`config.mk`:
```
export PLATFORM = asap7
export DESIGN_NAME = alu_sweep_ctrl
export DESIGN_NICKNAME = d
export VERILOG_FILES = /design/src/rtl/alu_pkg.sv /design/src/rtl/alu_sweep_ctrl.sv
export SDC_FILE = /design/constraint.sdc
export NUM_CORES = 1
export LEC_CHECK = 0
export ABC_CLOCK_PERIOD_IN_PS = 410
export BUFFER_PORTS_ARGS = -buffer_cell BUFx2_ASAP7_75t_R
export CAP_MARGIN = 20
export CELL_PAD_IN_SITES_DETAIL_PLACEMENT = 1
export CELL_PAD_IN_SITES_GLOBAL_PLACEMENT = 2
export CORE_ASPECT_RATIO = 1.25
export CORE_UTILIZATION = 35
export CORNER = WC
export CTS_CLUSTER_SIZE = 40
export DETAILED_ROUTE_END_ITERATION = 8
export PLACE_DENSITY = 0.9
export SLEW_MARGIN = 30
export SYNTH_ARGS = -nofsm -noshare
export SYNTH_HDL_FRONTEND = slang
export SYNTH_SLANG_ARGS = --single-unit
```
`constraint.sdc`:
```
# times in ps, capacitances in fF
create_clock -name clk -period 410 [get_ports clk]
set_clock_uncertainty 20 [all_clocks]
set_input_delay 41 -clock clk [delete_from_list [all_inputs] [get_ports clk]]
set_output_delay 41 -clock clk [all_outputs]
set_load 2 [all_outputs]
```
`src/rtl/alu_pkg.sv`:
```
// Shared ALU sweep definitions: default widths, ALU opcode encodings and the
// sweep controller state enum.
package alu_pkg;
    localparam int DATA_W = 4;
    localparam int OP_W   = 2;

    localparam logic [1:0] OP_ADD = 2'b00;
    localparam logic [1:0] OP_SUB = 2'b01;
    localparam logic [1:0] OP_AND = 2'b10;
    localparam logic [1:0] OP_OR  = 2'b11;

    typedef enum logic [1:0] {IDLE, SWEEP, OUT} state_t;
endpackage

```
`src/rtl/alu_sweep_ctrl.sv`:
```
// Runs both operands through every opcode of an external ALU, buffers the results,
// then streams them out. Define ALU_SWEEP_MASK_EN to add an op_mask result filter.
module alu_sweep_ctrl #(
    parameter int DATA_W = alu_pkg::DATA_W,
    parameter int OP_W   = alu_pkg::OP_W
) (
    input  logic              clk,
    input  logic              reset,
    input  logic              start,
`ifdef ALU_SWEEP_MASK_EN
    input  logic [2**OP_W-1:0] op_mask,
`endif
    input  logic [DATA_W-1:0] a,
    input  logic [DATA_W-1:0] b,
    output logic [DATA_W-1:0] alu_inA,
    output logic [DATA_W-1:0] alu_inB,
    output logic [OP_W-1:0]   alu_op,
    input  logic [DATA_W-1:0] alu_ans,
    output logic              res_valid,
    input  logic              res_ready,
    output logic [DATA_W-1:0] res_data,
    output logic [OP_W-1:0]   res_op,
    output logic              busy,
    output logic              done
);
    import alu_pkg::*;

    localparam int NUM = 2**OP_W;

    state_t            state;
    logic [DATA_W-1:0] opA, opB;
    logic [OP_W-1:0]   opCnt, rdPtr;
    logic [DATA_W-1:0] bufMem [NUM];
    logic [NUM-1:0]    maskQ;
    logic              doneQ;
    logic [OP_W:0]     firstHit, nextHit;

    // {found, index} of the lowest set mask bit at or above 'from'.
    function automatic logic [OP_W:0] seekSet(input logic [NUM-1:0] m, input int from);
        logic [OP_W:0] r;
        r = '0;
        for (int i = NUM - 1; i >= 0; i--)
            if (i >= from && m[i]) r = {1'b1, OP_W'(i)};
        return r;
    endfunction

    assign firstHit = seekSet(maskQ, 0);
    assign nextHit  = seekSet(maskQ, int'(rdPtr) + 1);

`ifndef ALU_SWEEP_MASK_EN
    assign maskQ = '1;
`endif

    always_ff @(posedge clk) begin
        if (reset) begin
            state <= IDLE;
            opCnt <= '0;
            rdPtr <= '0;
            opA   <= '0;
            opB   <= '0;
            doneQ <= 1'b0;
`ifdef ALU_SWEEP_MASK_EN
            maskQ <= '0;
`endif
        end else begin
            doneQ <= 1'b0;
            case (state)
                IDLE: if (start) begin
                    opA   <= a;
                    opB   <= b;
                    opCnt <= '0;
`ifdef ALU_SWEEP_MASK_EN
                    maskQ <= op_mask;
`endif
                    state <= SWEEP;
                end
                SWEEP: begin
                    opCnt <= opCnt + 1'b1;
                    if (opCnt == OP_W'(NUM - 1)) begin
                        // An empty mask has nothing to drain, so finish straight away.
                        if (firstHit[OP_W]) begin
                            state <= OUT;
                            rdPtr <= firstHit[OP_W-1:0];
                        end else begin
                            state <= IDLE;
                            doneQ <= 1'b1;
                        end
                    end
                end
                OUT: if (res_ready) begin
                    if (nextHit[OP_W]) begin
                        rdPtr <= nextHit[OP_W-1:0];
                    end else begin
                        state <= IDLE;
                        rdPtr <= '0;
                        doneQ <= 1'b1;
                    end
                end
                default: state <= IDLE;
            endcase
        end
    end

    // Result buffer is only ever read in OUT after a full sweep, so it needs no reset.
    always_ff @(posedge clk) begin
        if (state == SWEEP) bufMem[opCnt] <= alu_ans;
    end

    assign alu_inA   = (state == SWEEP) ? opA   : '0;
    assign alu_inB   = (state == SWEEP) ? opB   : '0;
    assign alu_op    = (state == SWEEP) ? opCnt : '0;
    assign res_valid = (state == OUT);
    assign res_data  = (state == OUT) ? bufMem[rdPtr] : '0;
    assign res_op    = (state == OUT) ? rdPtr : '0;
    assign busy      = (state != IDLE);
    assign done      = doneQ;
endmodule

```
==> flow_metrics.py <==
metrics = {
    "clocking": {
        "numCtsBuffers": 5,
        "clkTransAtPathRegs_ps": 46,
        "clock_latency_ps": 75,
        "clock_path_buffers": 2,
        "h-tree-depth": 2,
        "root_buffer": "BUFx2",
        "cts_tree": "done",
        "cts.sinks": 33,
    },
    "cells_and_area": {
        "drive_above_1_share_pct": 45.6,
        "fin_nets": 243,
        "syn_to_final_growth_pct": 20.5,
        "fillers": 450,
        "layout_common_cells": "55 x BUFx2, 33 x DFFHQNx1, 21 x NOR2x1",
        "fin_area_um2": 28.3,
        "ff_latch_area_um2": 9.62,
        "diodes": 0,
        "final_common_cell": "BUFx2",
        "multi_input_area_um2": 11.1,
    },
    "placement": {
        "post_dp_cell_area_um2": 26.1,
        "dp_hpwl_um": 325,
        "portBuffers": 34,
        "place_congestion": 0.538,
    },
    "routing": {
        "ant_nets": 0,
        "vias_per_cell": 5.53,
        "vias": 1625,
        "drt-m2-wl_um": 159,
        "drt_pre_antenna_iters": 3,
        "route.m4.wl_um": 39,
        "routedWlPerCell_um": 1.44,
        "highest_layer": "M5",
        "drt_iter0_markers": 45,
        "wl_m3_um": 212,
        "drcViolationCount": 0,
        "wl_um": 424,
    },
    "power": {
        "netSwitchingFraction_pct": 26.9,
        "seqPwrFrac_pct": 55.6,
        "p_int_uw": 133,
        "p_sw_uw": 49.2,
        "p_clk_share_pct": 21.9,
        "p_total_uw": 182,
        "share_comb_of_total_power_pct": 22.5,
        "p_per_area_nw_per_um2": 6440,
        "peakVddDrop_uv": 1610,
        "p_leak_nw": 347,
    },
    "worst_setup_path": {
        "cp_max_fo": 16,
        "end_kind": "output pin",
        "r2r_slack_ps": 44,
        "startpoint_type": "register",
        "arrival_ps": 347,
        "worstPathRequired_ps": 349,
        "path_class": "reg2out",
    },
    "floorplan": {
        "dieArea_um2": 104,
        "die_y_um": 11.2,
        "die_x_um": 9.33,
        "ios": 35,
        "core-area_um2": 65.0,
        "std_cell_rows": 33,
        "start_util_pct": 36.2,
    },
    "synth": {
        "synth_nets": 201,
        "ys_seq_elements": 33,
        "synth_cell_type_count": 20,
        "yosys_warnings": 1,
        "syn_avg_cell_area_um2": 0.127,
        "synth_cells": 185,
        "syn-cell-area_um2": 23.5,
        "ys_seq_area_share_pct": 41.0,
    },
    "sta": {
        "hold_ws_ps": 3.66,
        "setup_viol": 0,
        "drv_slew": 0,
        "fmax_mhz": 2450,
        "worst_pin_slew_ps": 116,
        "rsz0062_at_grt": "true",
        "finalCriticalPeriod_ps": 408,
        "min_period_over_period_pct": 99.5,
        "relSlewSlack_pct": 63.7,
        "hold_violations": 0,
    },
    "min_path": {
        "min_path_type": "in2reg",
    },
    "grt": {
        "grtUsageTotal_pct": 5.23,
        "grt_max_degree": 18,
        "overflow": 0,
        "grt_pass1_wl_um": 693,
        "grt_pass1_vias": 1623,
    },
    "run": {
        "drv_cap": 0,
    },
    "run_status": {
        "status": "complete, no violations",
    },
}
worst paths after layout:
path,startpoint,endpoint,depth (start not counted)
setup / recovery,register,res_data[0],5
setup reg to reg,state[0]$_SDFFE_PP0P_,bufMem[1][0]$_DFFE_PP_,5
hold reg to reg,bufMem[3][1]$_DFFE_PP_,bufMem[3][1]$_DFFE_PP_,2
hold / removal,reset,done$_SDFF_PP0_,4
layout make-up:
cell class              instances  area share, %
repair buffers                 53           14.2
multi-input cells             113           39.3
well taps                      66           6.80
clock buffers                   7           1.96
flip-flops and latches         33           34.0
inverters                      21           3.50
clock inverters                 1          0.257
worst max-delay path: stages, from the launching register on:
cell	delay (ps)
DFFHQNx1	87
BUFx6f	41
NAND2x1	17
OA211x2	54
OA21x2	37
BUFx2	33
power by group through the flow:
stage	clock (mW)	sequential [mW]	combinational, mW
5_1_grt	0.0432	0.102	0.0433
3_5_place_dp	0	0.105	0.0379
6_report	0.0400	0.101	0.0410
2_1_floorplan	0	0.104	0.0373
3_3_place_gp	0	0.105	0.0373
4_1_cts	0.0410	0.102	0.0411
per-layer routing:
metal / vias to the layer above / global-route usage, %
M2: 847 / 9.53
M5: 0 / 2.00
M4: 17 / 3.03
M1: 695 / -
M6: 0 / 0
M3: 66 / 11.0
M7: - / 0
through the flow:
stage	util (%)	TNS (ps)	setup slack, ps	cells
final	43.6	0	1.91	294
after global routing	43.6	-40.3	-11.1	294
after CTS	43.4	-25.3	-6.48	294
after detailed placement	40.1	0	32.5	269
after global placement	40.1	0	39.6	269
after floorplan	-	0	51.1	185
timing repair:
item	4_1_cts	5_1_grt
setup buffers	2	0
hold endpoints to repair	27	0
gates cloned	1	0
pin swaps	1	1
hold buffers	14	0
setup endpoints to repair	13	13
gates resized for setup	6	8
cells by family after synthesis:
family / count (synthesis) / synth area share, %
flip-flops: 33 / 41.0
buffers and inverters: 40 / 12.7
AO/OA/AOI/OAI: 47 / 20.7
AND/OR/NAND/NOR: 65 / 25.6
synth_stat cells:
cell type,number,area [µm²]
AO21x1,13,1.14
OA21x2,16,1.63
OA211x2,18,2.10
OR4x1,2,0.204
AND2x2,1,0.0875
NOR2x1,21,1.84
AND4x1,8,0.816
OR5x1,1,0.117
BUFx2,13,0.948
NAND2x1,22,1.92
OR2x6,1,0.175
OR3x1,1,0.0875
DFFHQNx1,33,9.62
BUFx12f,3,0.787
AND3x1,7,0.612
BUFx6f,1,0.146
BUFx3,2,0.175
INVx2,1,0.0583
NAND2x2,1,0.146
INVx1,20,0.875
registers in the layout, summed over array words and instances (netlist names), named ones only:
signal  count
bufMem     16
opCnt       2
state       2
done        1
opA         4
rdPtr       2
opB         4
Power figures use the tool's default switching activity.
